==> src/rtl/toggle_event_decoder.sv <==
// ============================================================================
// Module   : toggle_event_decoder
// Purpose  : Synchronizes a toggle-encoded event line, decodes each level
//            change into one event, and buffers events behind valid/ready.
// Revision : 1.0 - initial release
// ============================================================================
`default_nettype none

module toggle_event_decoder #(
  parameter int SYNC_STAGES = 2,
  parameter int CNT_W       = 8,
  parameter int PEND_W      = 4,
  parameter int TIMEOUT     = 16
) (
  input  logic              clk,
  input  logic              reset,
  input  logic              t_in,
  input  logic              ev_ready,
  input  logic              clr,
  output logic              ev_valid,
  output logic [PEND_W-1:0] pending,
  output logic [CNT_W-1:0]  ev_count,
  output logic              overflow,
  output logic              idle_timeout
);

  localparam int                c_warm_w    = $clog2(SYNC_STAGES + 2);
  localparam logic [c_warm_w-1:0] c_warm_done = c_warm_w'(SYNC_STAGES + 1);
  localparam logic [c_warm_w-1:0] c_warm_one  = c_warm_w'(1);
  localparam logic [PEND_W-1:0] c_pend_one  = PEND_W'(1);
  localparam logic [CNT_W-1:0]  c_cnt_one   = CNT_W'(1);
  localparam logic [15:0]       c_timeout   = 16'(TIMEOUT);
  localparam logic [15:0]       c_idle_one  = 16'(1);

  logic [SYNC_STAGES-1:0] r_sync;
  logic                   r_prev;
  logic [c_warm_w-1:0]    r_warm;
  logic [PEND_W-1:0]      r_pending;
  logic [CNT_W-1:0]       r_count;
  logic                   r_overflow;
  logic [15:0]            r_idle;
  logic                   r_idle_to;

  logic w_s;
  logic w_primed;
  logic w_edge;
  logic w_valid;
  logic w_pop;
  logic w_full;

  // The chain is cleared by reset, so edges stay masked until it has refilled
  // from the live line and prev holds a real sample; a line resting high
  // therefore never yields a spurious event after reset release.
  assign w_s      = r_sync[SYNC_STAGES-1];
  assign w_primed = (r_warm == c_warm_done);
  assign w_edge   = w_primed & (w_s ^ r_prev);
  assign w_valid  = (r_pending != '0);
  assign w_pop    = w_valid & ev_ready;
  assign w_full   = &r_pending;

  always_ff @(posedge clk or posedge reset) begin
    if (reset) begin
      r_sync     <= '0;
      r_prev     <= 1'b0;
      r_warm     <= '0;
      r_pending  <= '0;
      r_count    <= '0;
      r_overflow <= 1'b0;
      r_idle     <= '0;
      r_idle_to  <= 1'b0;
    end else begin
      r_sync <= {r_sync[SYNC_STAGES-2:0], t_in};
      r_prev <= w_s;
      if (!w_primed) begin
        r_warm <= r_warm + c_warm_one;
      end

      // Simultaneous push and pop cancel, which also avoids a drop when full.
      if (w_edge && !w_pop) begin
        if (!w_full) begin
          r_pending <= r_pending + c_pend_one;
        end else begin
          r_overflow <= 1'b1;
        end
      end else if (w_pop && !w_edge) begin
        r_pending <= r_pending - c_pend_one;
      end

      if (clr) begin
        r_count    <= '0;
        r_overflow <= 1'b0;
        r_idle     <= '0;
      end else begin
        if (w_edge) begin
          r_count <= r_count + c_cnt_one;
          r_idle  <= '0;
        end else if (r_idle != c_timeout) begin
          r_idle <= r_idle + c_idle_one;
        end
      end

      r_idle_to <= (r_idle == c_timeout);
    end
  end

  assign ev_valid     = w_valid;
  assign pending      = r_pending;
  assign ev_count     = r_count;
  assign overflow     = r_overflow;
  assign idle_timeout = r_idle_to;

endmodule

`default_nettype wire

==> config.mk <==
export PLATFORM = ihp-sg13g2
export DESIGN_NAME = toggle_event_decoder
export DESIGN_NICKNAME = d
export VERILOG_FILES = /design/src/rtl/toggle_event_decoder.sv
export SDC_FILE = /design/constraint.sdc
export NUM_CORES = 1
export LEC_CHECK = 0
export BUFFER_PORTS_ARGS = -buffer_cell sg13g2_buf_2
export CORE_MARGIN = 24
export CORE_UTILIZATION = 45
export CTS_BUF_LIST = sg13g2_buf_8
export DETAILED_ROUTE_END_ITERATION = 10
export PLACE_DENSITY = 0.72
export SYNTH_ARGS = -nofsm -noshare
export SYNTH_HDL_FRONTEND = slang
export SYNTH_SLANG_ARGS = --single-unit
==> constraint.sdc <==
create_clock -name clk -period 1.2 [get_ports clk]
set_clock_uncertainty 0.2 [all_clocks]
set_input_delay 0.06 -clock clk [delete_from_list [all_inputs] [get_ports clk]]
set_output_delay 0.06 -clock clk [all_outputs]
set_load 0.1 [all_outputs]
==> ihp-sg13g2_excerpts/config.mk <==
# Excerpt of ihp-sg13g2/config.mk
# A value set with ?= is a default, which the design's own settings replace.
export DONT_USE_CELLS += \
sg13g2_lgcp_1 \
sg13g2_sighold \
sg13g2_slgcp_1 \
sg13g2_dfrbp_2
export IO_PLACER_V ?= Metal2
export IO_PLACER_H ?= Metal3
export MIN_ROUTING_LAYER    ?= Metal2
export MAX_ROUTING_LAYER    ?= Metal5
==> ihp-sg13g2_excerpts/tech.lef <==
# Excerpt of ihp-sg13g2/lef/sg13g2_tech.lef
LAYER Metal1
  TYPE ROUTING ;
  DIRECTION HORIZONTAL ;
  PITCH 0.42 ;
  WIDTH 0.16 ;
END Metal1
LAYER Metal2
  TYPE ROUTING ;
  DIRECTION VERTICAL ;
  PITCH 0.48 ;
  WIDTH 0.20 ;
END Metal2
LAYER Metal3
  TYPE ROUTING ;
  DIRECTION HORIZONTAL ;
  PITCH 0.42 ;
  WIDTH 0.20 ;
END Metal3
LAYER Metal4
  TYPE ROUTING ;
  DIRECTION VERTICAL ;
  PITCH 0.48 ;
  WIDTH 0.20 ;
END Metal4
LAYER Metal5
  TYPE ROUTING ;
  DIRECTION HORIZONTAL ;
  PITCH 0.42 ;
  WIDTH 0.20 ;
END Metal5
# Excerpt of ihp-sg13g2/lef/sg13g2_stdcell.lef
SITE CoreSite
  CLASS CORE ;
  SIZE 0.48 BY 3.78 ;
END CoreSite
==> ihp-sg13g2_excerpts/setRC.tcl <==
# Excerpt of ihp-sg13g2/setRC.tcl
# Resistance in kohm and capacitance in pF, per um of wire. Final timing uses extracted values instead.
set_layer_rc -layer Metal2 -resistance 2.53519E-03 -capacitance 1.69121E-04
set_layer_rc -layer Metal3 -resistance 1.54329E-03 -capacitance 1.82832E-04
set_layer_rc -layer Metal4 -resistance 6.31424E-04 -capacitance 1.66454E-04
set_layer_rc -layer Metal5 -resistance 6.84051E-04 -capacitance 8.57431E-05
set_wire_rc -signal -resistance 2.07259E-03 -capacitance 1.73072E-04
set_wire_rc -clock -resistance 2.48603E-03 -capacitance 1.44812E-04
==> ihp-sg13g2_excerpts/cells.lib <==
/* An excerpt, not the whole library; the values are those that the flow read. Cells: for some kinds
   of gate, the type with the most total area after synthesis (run 1). It also covers part of the
   worst setup path after synthesis (run 1). Some of that path's arcs have their delay table, with
   only the index points near the path's slews and loads. Further tables are examples, with their
   first few index points only. Everything else is left out. */
/* ihp-sg13g2/lib/sg13g2_stdcell_typ_1p20V_25C.lib */
library (sg13g2_stdcell_typ_1p20V_25C) {
  delay_model : table_lookup;
  capacitive_load_unit (1,pf);
  leakage_power_unit : "1pW";
  time_unit : "1ns";
  voltage_unit : "1V";
  nom_temperature : 25;
  nom_voltage : 1.2;
  operating_conditions (sg13g2_stdcell_typ_1p20V_25C) {
    process : 1;
    temperature : 25;
    voltage : 1.2;
  }
  power_lut_template (POWER_7x7ds1) {
    variable_1 : input_transition_time;
    variable_2 : total_output_net_capacitance;
  }
  lu_table_template (TIMING_DELAY_7x7ds1) {
    variable_1 : input_net_transition;
    variable_2 : total_output_net_capacitance;
  }
  power_lut_template (passive_POWER_7x1ds1) {
    variable_1 : input_transition_time;
  }
  cell (sg13g2_dfrbpq_1) {
    area : 48.9888;
    cell_leakage_power : 510.516;
    pin (Q) {
      direction : "output";
      function : "IQ";
      timing () {
        related_pin : "CLK";
        timing_sense : non_unate;
        timing_type : rising_edge;
        cell_fall (TIMING_DELAY_7x7ds1) {
          index_1 ("0.0186, 0.0966");
          index_2 ("0.108, 0.18, 0.3");
          values ( \
            "0.396453, 0.555453, 0.820278", \
            "0.434144, 0.593605, 0.857955" \
          );
        }
      }
    }
    pin (CLK) {
      direction : "input";
      capacitance : 0.00276968;
      rise_capacitance : 0.00296935;
      fall_capacitance : 0.00253673;
      internal_power () {
        rise_power (passive_POWER_7x1ds1) {
          index_1 ("0.0186, 0.0966");
          values ( \
            "0.0110468, 0.0106605" \
          );
        }
      }
    }
    pin (D) {
      direction : "input";
      capacitance : 0.00141962;
      rise_capacitance : 0.00140953;
      fall_capacitance : 0.00142972;
    }
    pin (RESET_B) {
      direction : "input";
      capacitance : 0.00508666;
      rise_capacitance : 0.00509659;
      fall_capacitance : 0.00507838;
    }
    ff (IQ,IQN) {
      clear : "RESET_B'";
      clocked_on : "CLK";
      next_state : "D";
    }
  }
  cell (sg13g2_nand2_1) {
    area : 7.2576;
    cell_leakage_power : 81.2456;
    pin (Y) {
      direction : "output";
      function : "!(A*B)";
      timing () {
        related_pin : "B";
        timing_sense : negative_unate;
        timing_type : combinational;
        cell_fall (TIMING_DELAY_7x7ds1) {
          index_1 ("0.0186, 0.0966");
          index_2 ("0.0648, 0.108");
          values ( \
            "0.297118, 0.473446", \
            "0.335047, 0.5114" \
          );
        }
      }
    }
    pin (A) {
      direction : "input";
      capacitance : 0.00288593;
      rise_capacitance : 0.00292764;
      fall_capacitance : 0.00284422;
    }
    pin (B) {
      direction : "input";
      capacitance : 0.00297812;
      rise_capacitance : 0.00309603;
      fall_capacitance : 0.0028602;
    }
  }
  cell (sg13g2_nor2_1) {
    area : 7.2576;
    cell_leakage_power : 82.9235;
    pin (Y) {
      direction : "output";
      function : "!(A+B)";
      timing () {
        related_pin : "B";
        timing_sense : negative_unate;
        timing_type : combinational;
        cell_rise (TIMING_DELAY_7x7ds1) {
          index_1 ("0.0186, 0.0966");
          index_2 ("0.001, 0.0234");
          values ( \
            "0.0354437, 0.167884", \
            "0.0583183, 0.203188" \
          );
        }
      }
    }
    pin (A) {
      direction : "input";
      capacitance : 0.00304068;
      rise_capacitance : 0.00301218;
      fall_capacitance : 0.00306918;
    }
    pin (B) {
      direction : "input";
      capacitance : 0.00291906;
      rise_capacitance : 0.00299277;
      fall_capacitance : 0.00284534;
    }
  }
  cell (sg13g2_or2_1) {
    area : 9.072;
    pin (X) {
      direction : "output";
      function : "(A+B)";
      timing () {
        related_pin : "A";
        timing_sense : positive_unate;
        timing_type : combinational;
        cell_fall (TIMING_DELAY_7x7ds1) {
          index_1 ("0.174, 0.3294, 0.6408, 1.263");
          index_2 ("0.001, 0.0234");
          values ( \
            "0.142595, 0.209748", \
            "0.172335, 0.242905", \
            "0.213307, 0.291009", \
            "0.26711, 0.357022" \
          );
        }
      }
    }
    pin (A) {
      direction : "input";
      capacitance : 0.00246875;
      rise_capacitance : 0.0024593;
      fall_capacitance : 0.00247819;
    }
    pin (B) {
      direction : "input";
      capacitance : 0.00229712;
      rise_capacitance : 0.00234896;
      fall_capacitance : 0.00224527;
    }
  }
  cell (sg13g2_xnor2_1) {
    area : 14.5152;
    cell_leakage_power : 194.767;
    pin (Y) {
      direction : "output";
      function : "!(A^B)";
      internal_power () {
        related_pin : "B";
        rise_power (POWER_7x7ds1) {
          index_1 ("0.0186, 0.0966, 0.174");
          index_2 ("0.001, 0.0234, 0.039");
          values ( \
            "0.00795466, 0.0079216, 0.00774113", \
            "0.00761747, 0.00777512, 0.00773681", \
            "0.00762305, 0.00778906, 0.00773407" \
          );
        }
      }
    }
    pin (A) {
      direction : "input";
      capacitance : 0.00562179;
      rise_capacitance : 0.00565498;
      fall_capacitance : 0.0055886;
    }
    pin (B) {
      direction : "input";
      capacitance : 0.00508831;
      rise_capacitance : 0.00510961;
      fall_capacitance : 0.00506701;
    }
  }
}
# The excerpt's cells in the synthesized netlist (run 1)
# cell_type n area_um2
set synth_cell_usage {}
lappend synth_cell_usage {dfrbpq_1 35 1714.6}
lappend synth_cell_usage {xnor2_1 17 246.8}
lappend synth_cell_usage {nor2_1 29 210.5}
lappend synth_cell_usage {nand2_1 11 79.8}
lappend synth_cell_usage {or2_1 3 27.2}
lappend synth_cell_usage {{types not in the excerpt (24)} 93 959.7}
lappend synth_cell_usage {total 188 3238.6}

# Cell delays on the worst setup path before layout (run 1)
# No wires, ideal clock.
dict set report synth_path_start {
  kind {reg-to-output}
  launch_clk_at_ns 0.0000
}
# cell_type pins edge_in_out input_slew_ns fanout output_load_pF cell_delay_ns
set synth_path_arcs {}
lappend synth_path_arcs {dfrbpq_1 {CLK -> Q} {rise -> fall} 0.0000 10 0.1247 0.4243}
lappend synth_path_arcs {or2_1 {A -> X} {fall -> fall} 0.3813 3 0.0092 0.2054}
lappend synth_path_arcs {nor2_1 {B -> Y} {fall -> rise} 0.0560 2 0.0066 0.0812}
lappend synth_path_arcs {nand2_1 {B -> Y} {rise -> fall} 0.0798 1 0.1000 0.4706}
dict set report synth_capture {
  t_arrival_ns 1.1814
  t_required_ns 0.9400
  path_slack_ns -0.2414
}

==> impl_results.rst, run 1 <==
.. list-table::
   :header-rows: 1

   * - Metric
     - Value
   * - Number of clock buffers inserted by TritonCTS
     - 9
   * - Detail-routed via count per cell
     - 5.77
   * - Leading area contributor after synthesis
     - sg13g2_dfrbpq_1
   * - Maximum vdd drop
     - 0.00468 V
   * - Pins over their fanout limit
     - 0
   * - HPWL Detailed
     - 3990 microns
   * - Tap cells
     - 0
   * - Worst EP required
     - 1.05 ns
   * - Area of the core
     - 6710 sq um
   * - Post-synthesis instance area
     - 3240 sq um
   * - Clock latency at the later pin of the worst-skew pair
     - 0.17 ns
   * - CP arrival
     - 1.03 ns
   * - Layer with the highest usage after global routing
     - Metal2
   * - Hold WS
     - -0.00272 ns
   * - Total negative slack for setup checks
     - 0 ns
   * - Number of instances in the synthesized netlist
     - 188
   * - Metal3 Wirelength
     - 2490 microns
   * - Maximum root-to-sink buffer count
     - 2
   * - Outcome
     - complete, but fails checks
   * - Period Utilization, post-route
     - 98.1%
   * - Detailed-route via count
     - 1,476
   * - Metal4 usage
     - 0%
   * - Largest net degree at the start of global routing
     - 9
   * - Vias in the first global route
     - 1,485
   * - Area of the multi-input gates
     - 1480 sq um
   * - Final Hold Violating Endpoints
     - 1
   * - Max-slew headroom
     - 90.8%
   * - Cell at the slowest stage of the critical path
     - sg13g2_dfrbpq_2
   * - Ratio of cells with drive above 1 in the final layout
     - 23.4%
   * - Worst path cell trace
     - xnor2_1 > buf_2 > nor3_2 > mux2_1 > and3_1
   * - WL per Instance
     - 21.7 microns
   * - Iteration count of the initial detailed-routing pass
     - 4
   * - Final wirelength
     - 5550 microns
   * - Type of origin of the critical path
     - flip-flop
   * - Filler Cell Count
     - 355
   * - Area taken by flip-flops and latches
     - 1740 sq um
   * - Failing checks
     - negative hold slack
   * - Mean Syn Cell Area
     - 17.2 sq um
   * - Seq cells post-synth
     - 35
   * - Leakage power
     - 0.189 uW
   * - Initial drt markers
     - 134
   * - Commonest non-fill, non-tap cells in the layout
     - sg13g2_nor2_1 (29), sg13g2_buf_1 (26), sg13g2_buf_2 (25)
   * - Net count after synthesis
     - 193
   * - GRT Resource Usage Total
     - 4.36%
   * - Remaining DRCs
     - 0
   * - Final Max Slew Viols
     - 0
   * - Setup repair after global routing missed its margin
     - yes
   * - Root buffer cell
     - sg13g2_buf_8
   * - Final setup slack of the worst path
     - 0.0227 ns
   * - Largest stage delay on the critical path
     - 0.20 ns
   * - Top cells by area, synth
     - sg13g2_dfrbpq_1 (53%), sg13g2_xnor2_1 (7.6%), sg13g2_nor2_1 (6.5%)
   * - Sequential area share after synthesis
     - 52.9%
   * - Port buffer count
     - 19
   * - Achievable frequency
     - 849 MHz
   * - I/O pin cnt
     - 20
   * - CP Class
     - flip-flop to flip-flop
   * - Starting utilization of the core area
     - 48.3%
   * - Final nets
     - 256
   * - Max-cap viol count
     - 0
   * - Worst-margin pin slew
     - 0.231 ns
   * - H-tree level count
     - 3
   * - Metal4 Wirelength
     - 79 microns
   * - Setup crit end kind
     - flip-flop
   * - Area share of the largest cell type after synthesis
     - 52.9%
   * - Worst-path maximum fanout
     - 4
   * - Routability congestion estimate
     - 0.506
   * - Overall die width
     - 133 microns
   * - Number of synthesis warnings
     - 1
   * - Setup slack, reg-to-reg
     - 0.02 ns
   * - Pwr Density
     - 759 nW/um^2
   * - Antenna diode count
     - 0
   * - Library cells used by synthesis
     - 29
   * - Total gr overflow
     - 0
   * - Final ANT Viol Nets
     - 0
   * - Area growth from synthesis to layout
     - 24.5%
   * - Global-route wire length before repair
     - 8620 microns
   * - Site row count
     - 21
   * - Clock Sinks
     - 35
   * - Vertical die dimension
     - 133 microns
   * - Most frequent standard cell in the layout excluding fill and tap cells
     - sg13g2_nor2_1
   * - Routed length on Metal2
     - 2990 microns
   * - Post-layout min period
     - 1.18 ns
   * - Clock tree from TritonCTS
     - done
   * - Clk slew on worst S/H paths
     - 0.03 ns
   * - Area of the die
     - 17,600 sq um
   * - Worst min-delay path category
     - input pin to async pin
   * - GR Metal3 Demand/Resource
     - 7.43%
   * - Antenna violations before repair
     - 0
   * - Predominant post-synthesis flop cell
     - sg13g2_dfrbpq_1
   * - Pre-CTS setup slack
     - 0.0268 ns
   * - Count of final setup violators
     - 0
   * - Global-route track usage on Metal2
     - 10.3%
-- where the power goes --
group / switching (uW) / internal, uW
registers: 54.5 / 1640
logic: 314 / 145
clock network: 337 / 567
total: 706 / 2360
-- repair_timing --
item / CTS / global route
endpoints found under the setup margin: 0 / 10
setup buffers: 0 / 6
hold endpoints to repair: 10 / 0
hold buffers: 3 / 0
gates resized for setup: 0 / 14
-- area by class of cell --
class | count | area share (%)
flip-flops and latches | 35 | 43.2
clock buffers | 9 | 5.26
inverters | 9 | 1.21
multi-input cells | 139 | 36.6
repair buffers | 57 | 12.8
clock inverters | 7 | 0.945
-- registers in the layout, indices dropped and copies added, names as in the netlist --
register      count
ev_count          8
idle_timeout      1
overflow          1
pending           4
r_idle           16
r_prev            1
r_sync            2
r_warm            2
-- final timing paths --
kind,from,to,cells past startpoint
max in group asynchronous,reset,r_sync[0],3
worst min-delay path,reset,r_idle[4],2
worst min register to register,overflow,overflow,2
min in group clk,ev_ready,pending[3],4
worst max-delay path,r_prev,pending[1],5
worst max register to register,r_prev,pending[1],5
-- stage by stage --
stage	hold WS (ns)	utilization (%)	instances	cell area [sq um]	power, uW
2_1_floorplan	-0.108	-	188	3280	2060
3_3_place_gp	-0.0483	54.1	231	3630	2140
3_5_place_dp	-0.0481	54.1	231	3630	2150
4_1_cts	0.00598	58.6	250	3930	3070
5_1_grt	0.0290	60.1	256	4030	3170
6_report	-0.00272	60.1	256	4030	3060
-- cell families (layout without fill, tap and decap cells) --
| family | count (synthesis) | in the layout | synth area share (%) |
|---|---|---|---|
| AND/OR/NAND/NOR | 94 | 94 | 26.7 |
| multiplexers | 2 | 2 | 1.12 |
| XOR/XNOR | 23 | 23 | 10.3 |
| flip-flops | 35 | 35 | 52.9 |
| AO/OA/AOI/OAI | 20 | 20 | 6.22 |
| buffers and inverters | 14 | 82 | 2.75 |
-- cells in the mapped netlist, types with 4 or more instances --
library cell     instances
sg13g2_nand4_1           5
sg13g2_and2_1            5
sg13g2_xor2_1            6
sg13g2_inv_1             9
sg13g2_nand2_1          11
sg13g2_nor3_1            4
sg13g2_a21oi_1           6
sg13g2_dfrbpq_1         35
sg13g2_nor2_1           29
sg13g2_o21ai_1           8
sg13g2_nor4_1           11
sg13g2_nand2b_1          5
sg13g2_xnor2_1          17
sg13g2_nand3_1           7
-- critical path: cells and delay by family, from the launching register on --
kind	cells	cell delay (ns)
xor+xnor	1	0.12
buf+inv	1	0.11
flops	1	0.20
simple gates	2	0.24
mux	1	0.20
-- metal layers --
metal | up-vias | share of wire [%]
Metal5 | - | 0
Metal4 | 0 | 1.4
Metal3 | 19 | 45
Metal2 | 657 | 54
Metal1 | 800 | -
(Power assumes the default switching activity.)
==> run 2, diff against run 1 <==
==> constraint.sdc (replaced) <==
create_clock -name clk -period 1.2 [get_ports clk]
set_clock_uncertainty 0.2 [all_clocks]
set_input_delay 0.12 -clock clk [delete_from_list [all_inputs] [get_ports clk]]
set_output_delay 0.12 -clock clk [all_outputs]
set_load 0.1 [all_outputs]
==> impl_results.rst, run 2 (same netlist as run 1, synthesis figures left out) <==
.. list-table::
   :header-rows: 1

   * - Metric
     - Value
   * - Cell area after placement
     - 3610 sq um (was 3630 sq um)
   * - Leakage power
     - 0.189 uW (about the same)
   * - Count of final setup violators
     - 0 (unchanged)
   * - Kind of cell adding the most delay to the critical path
     - simple AND/OR/NAND/NOR gates (unchanged)
   * - Area of the core
     - 6710 sq um (unchanged)
   * - Clock latency at the later pin of the worst-skew pair
     - 0.17 ns (about the same)
   * - CP arrival
     - 1.03 ns (about the same)
   * - Routability congestion estimate
     - 0.505 (was 0.506)
   * - Clock tree from TritonCTS
     - done (unchanged)
   * - Max-cap viol count
     - 0 (unchanged)
   * - Final wirelength
     - 5340 microns (was 5550 microns)
   * - Final nets
     - 252 (was 256)
   * - H-tree level count
     - 3 (unchanged)
   * - Maximum vdd drop
     - 0.00485 V (was 0.00468 V)
   * - Metal3 Wirelength
     - 2370 microns (was 2490 microns)
   * - Antenna diode count
     - 0 (unchanged)
   * - Worst path cell trace
     - nand2_2 > buf_1 > nor3_2 > mux2_1 > and3_1 (was xnor2_1 > buf_2 > nor3_2 > mux2_1 > and3_1)
   * - Port buffer count
     - 19 (unchanged)
   * - Vias in the first global route
     - 1,475 (was 1,485)
   * - Maximum root-to-sink buffer count
     - 2 (unchanged)
   * - Final Max Slew Viols
     - 0 (unchanged)
   * - I/O pin cnt
     - 20 (unchanged)
   * - Iteration count of the initial detailed-routing pass
     - 4 (unchanged)
   * - Internal power contribution
     - 2350 uW (was 2360 uW)
   * - Cell area after layout
     - 4020 sq um (was 4030 sq um)
   * - Routed length on Metal2
     - 2830 microns (was 2990 microns)
   * - Final Hold Violating Endpoints
     - 0 (was 1)
   * - Ratio of cells with drive above 1 in the final layout
     - 25.0% (was 23.4%)
   * - Tap cells
     - 0 (unchanged)
   * - Flip-flop count of the largest register after layout
     - 16 (unchanged)
   * - Area growth from synthesis to layout
     - 24.0% (was 24.5%)
   * - GRT Resource Usage Total
     - 4.39% (was 4.36%)
   * - Area of the die
     - 17,600 sq um (unchanged)
   * - Most flops, register
     - r_idle (unchanged)
   * - Clock Sinks
     - 35 (unchanged)
   * - Filler Cell Count
     - 362 (was 355)
   * - Commonest non-fill, non-tap cells in the layout
     - sg13g2_nor2_1 (28), sg13g2_buf_2 (27), sg13g2_buf_1 (21) (was sg13g2_nor2_1 (29), sg13g2_buf_1 (26), sg13g2_buf_2 (25))
   * - Period Utilization, post-route
     - 98.0% (was 98.1%)
   * - Global-route wire length before repair
     - 8610 microns (was 8620 microns)
   * - Worst-margin pin slew
     - 0.220 ns (was 0.231 ns)
   * - Detailed-route via count
     - 1,450 (was 1,476)
   * - Site row count
     - 21 (unchanged)
   * - Root buffer cell
     - sg13g2_buf_8 (unchanged)
   * - Total negative slack for setup checks
     - 0 ns (unchanged)
   * - Max-slew headroom
     - 91.2% (was 90.8%)
   * - Outcome
     - completed (was complete, but fails checks)
   * - Buffers and inverters on the worst path
     - 1 (unchanged)
   * - Pins over their fanout limit
     - 0 (unchanged)
   * - Worst-path maximum fanout
     - 4 (unchanged)
   * - Overall die width
     - 133 microns (unchanged)
   * - HPWL Detailed
     - 3970 microns (was 3990 microns)
   * - Pwr Density
     - 755 nW/um^2 (was 759 nW/um^2)
   * - Clock power frac
     - 29.2% (was 29.5%)
   * - Largest net degree at the start of global routing
     - 9 (unchanged)
   * - Antenna violations before repair
     - 0 (unchanged)
   * - Share of total power consumed by net switching
     - 22.5% (was 23.0%)
   * - Total gr overflow
     - 0 (unchanged)
   * - Fraction of power consumed by combinational cells
     - 14.7% (was 15.0%)
   * - Most frequent standard cell in the layout excluding fill and tap cells
     - sg13g2_nor2_1 (unchanged)
   * - Sequential share of power
     - 56.0% (was 55.5%)
   * - Setup crit end kind
     - flip-flop (unchanged)
   * - Switching pwr
     - 682 uW (was 706 uW)
   * - Achievable frequency
     - 850 MHz (was 849 MHz)
   * - Starting utilization of the core area
     - 48.3% (unchanged)
   * - CP Class
     - flip-flop to flip-flop (unchanged)
   * - Final ANT Viol Nets
     - 0 (unchanged)
   * - WL per Instance
     - 21.2 microns (was 21.7 microns)
   * - Largest stage delay on the critical path
     - 0.23 ns (was 0.20 ns)
   * - Metal4 Wirelength
     - 138 microns (was 79 microns)
   * - Cell at the slowest stage of the critical path
     - sg13g2_dfrbpq_1 (was sg13g2_dfrbpq_2)
   * - Initial drt markers
     - 66 (was 134)
   * - Remaining DRCs
     - 0 (unchanged)
   * - DR top layer
     - Metal4 (unchanged)
   * - Post-layout min period
     - 1.18 ns (about the same)
   * - Vertical die dimension
     - 133 microns (unchanged)
   * - Setup repair after global routing missed its margin
     - yes (unchanged)
   * - Worst min-delay path category
     - flip-flop to flip-flop (was input pin to async pin)
   * - Worst EP required
     - 1.05 ns (about the same)
   * - Detail-routed via count per cell
     - 5.75 (was 5.77)
   * - Type of origin of the critical path
     - flip-flop (unchanged)
   * - Number of clock buffers inserted by TritonCTS
     - 9 (unchanged)
   * - Clk slew on worst S/H paths
     - 0.03 ns (about the same)
## run 2: cell count changes in the layout (fill, tap and decap cells not counted), sizes merged
| cell | before | now |
|---|---|---|
| buf | 63 | 59 |
## run 2: repair_timing
action                                 CTS  global route
gates resized for setup                  1            16
setup endpoints to repair                1            25
setup buffers                            0             2
pin swaps                                0             6
hold buffers                             3             0
endpoints found under the hold margin    6             0
## run 2: worst paths after layout
check | from | endpoint | slack, ns | cells after the start
max | r_warm[0] | pending[1] | 0.02 | 5
min | r_sync[1] | r_prev | 0.04 | 0
max reg2reg | r_warm[0] | pending[1] | 0.02 | 5
min reg2reg | r_sync[1] | r_prev | 0.04 | 0
max in group asynchronous | reset | ev_count[4] | 0.47 | 3
min in group asynchronous | reset | r_idle[4] | 0.07 | 2
## run 2: layout make-up
class / count / area [sq um] / share of cell area (%)
clock buffers: 9 / 212 / 5.28
clock inverters: 7 / 38.1 / 0.949
inverters: 9 / 49.0 / 1.22
multi-input cells: 139 / 1480 / 36.9
flip-flops and latches: 35 / 1740 / 43.4
repair buffers: 53 / 494 / 12.3
## run 2: through the flow
step                      power, uW  utilization [%]  worst slack [ns]  instances  hold slack [ns]
after global placement         2140             53.9            0.0373        231          -0.0150
after floorplan                2060                -            0.0100        188          -0.0478
final                          3030             59.9            0.0238        252           0.0397
after CTS                      3040             58.4            0.0107        250           0.0644
after global routing           3160             59.9           -0.0251        252           0.0496
after detailed placement       2140             53.9            0.0279        231          -0.0155
## run 2: metal layers
| layer | vias up | track usage [%] |
|---|---|---|
| Metal1 | 799 | - |
| Metal2 | 636 | 11.1 |
| Metal3 | 15 | 6.90 |
| Metal4 | 0 | 0 |
| Metal5 | - | 0 |
## run 2: power groups by stage
stage / Sequential, uW / Combinational [uW] / Clock [uW]
2_1_floorplan: 1860 / 204 / 0
3_3_place_gp: 1710 / 431 / 0
3_5_place_dp: 1710 / 433 / 0
4_1_cts: 1690 / 441 / 908
5_1_grt: 1710 / 479 / 977
6_report: 1700 / 447 / 887
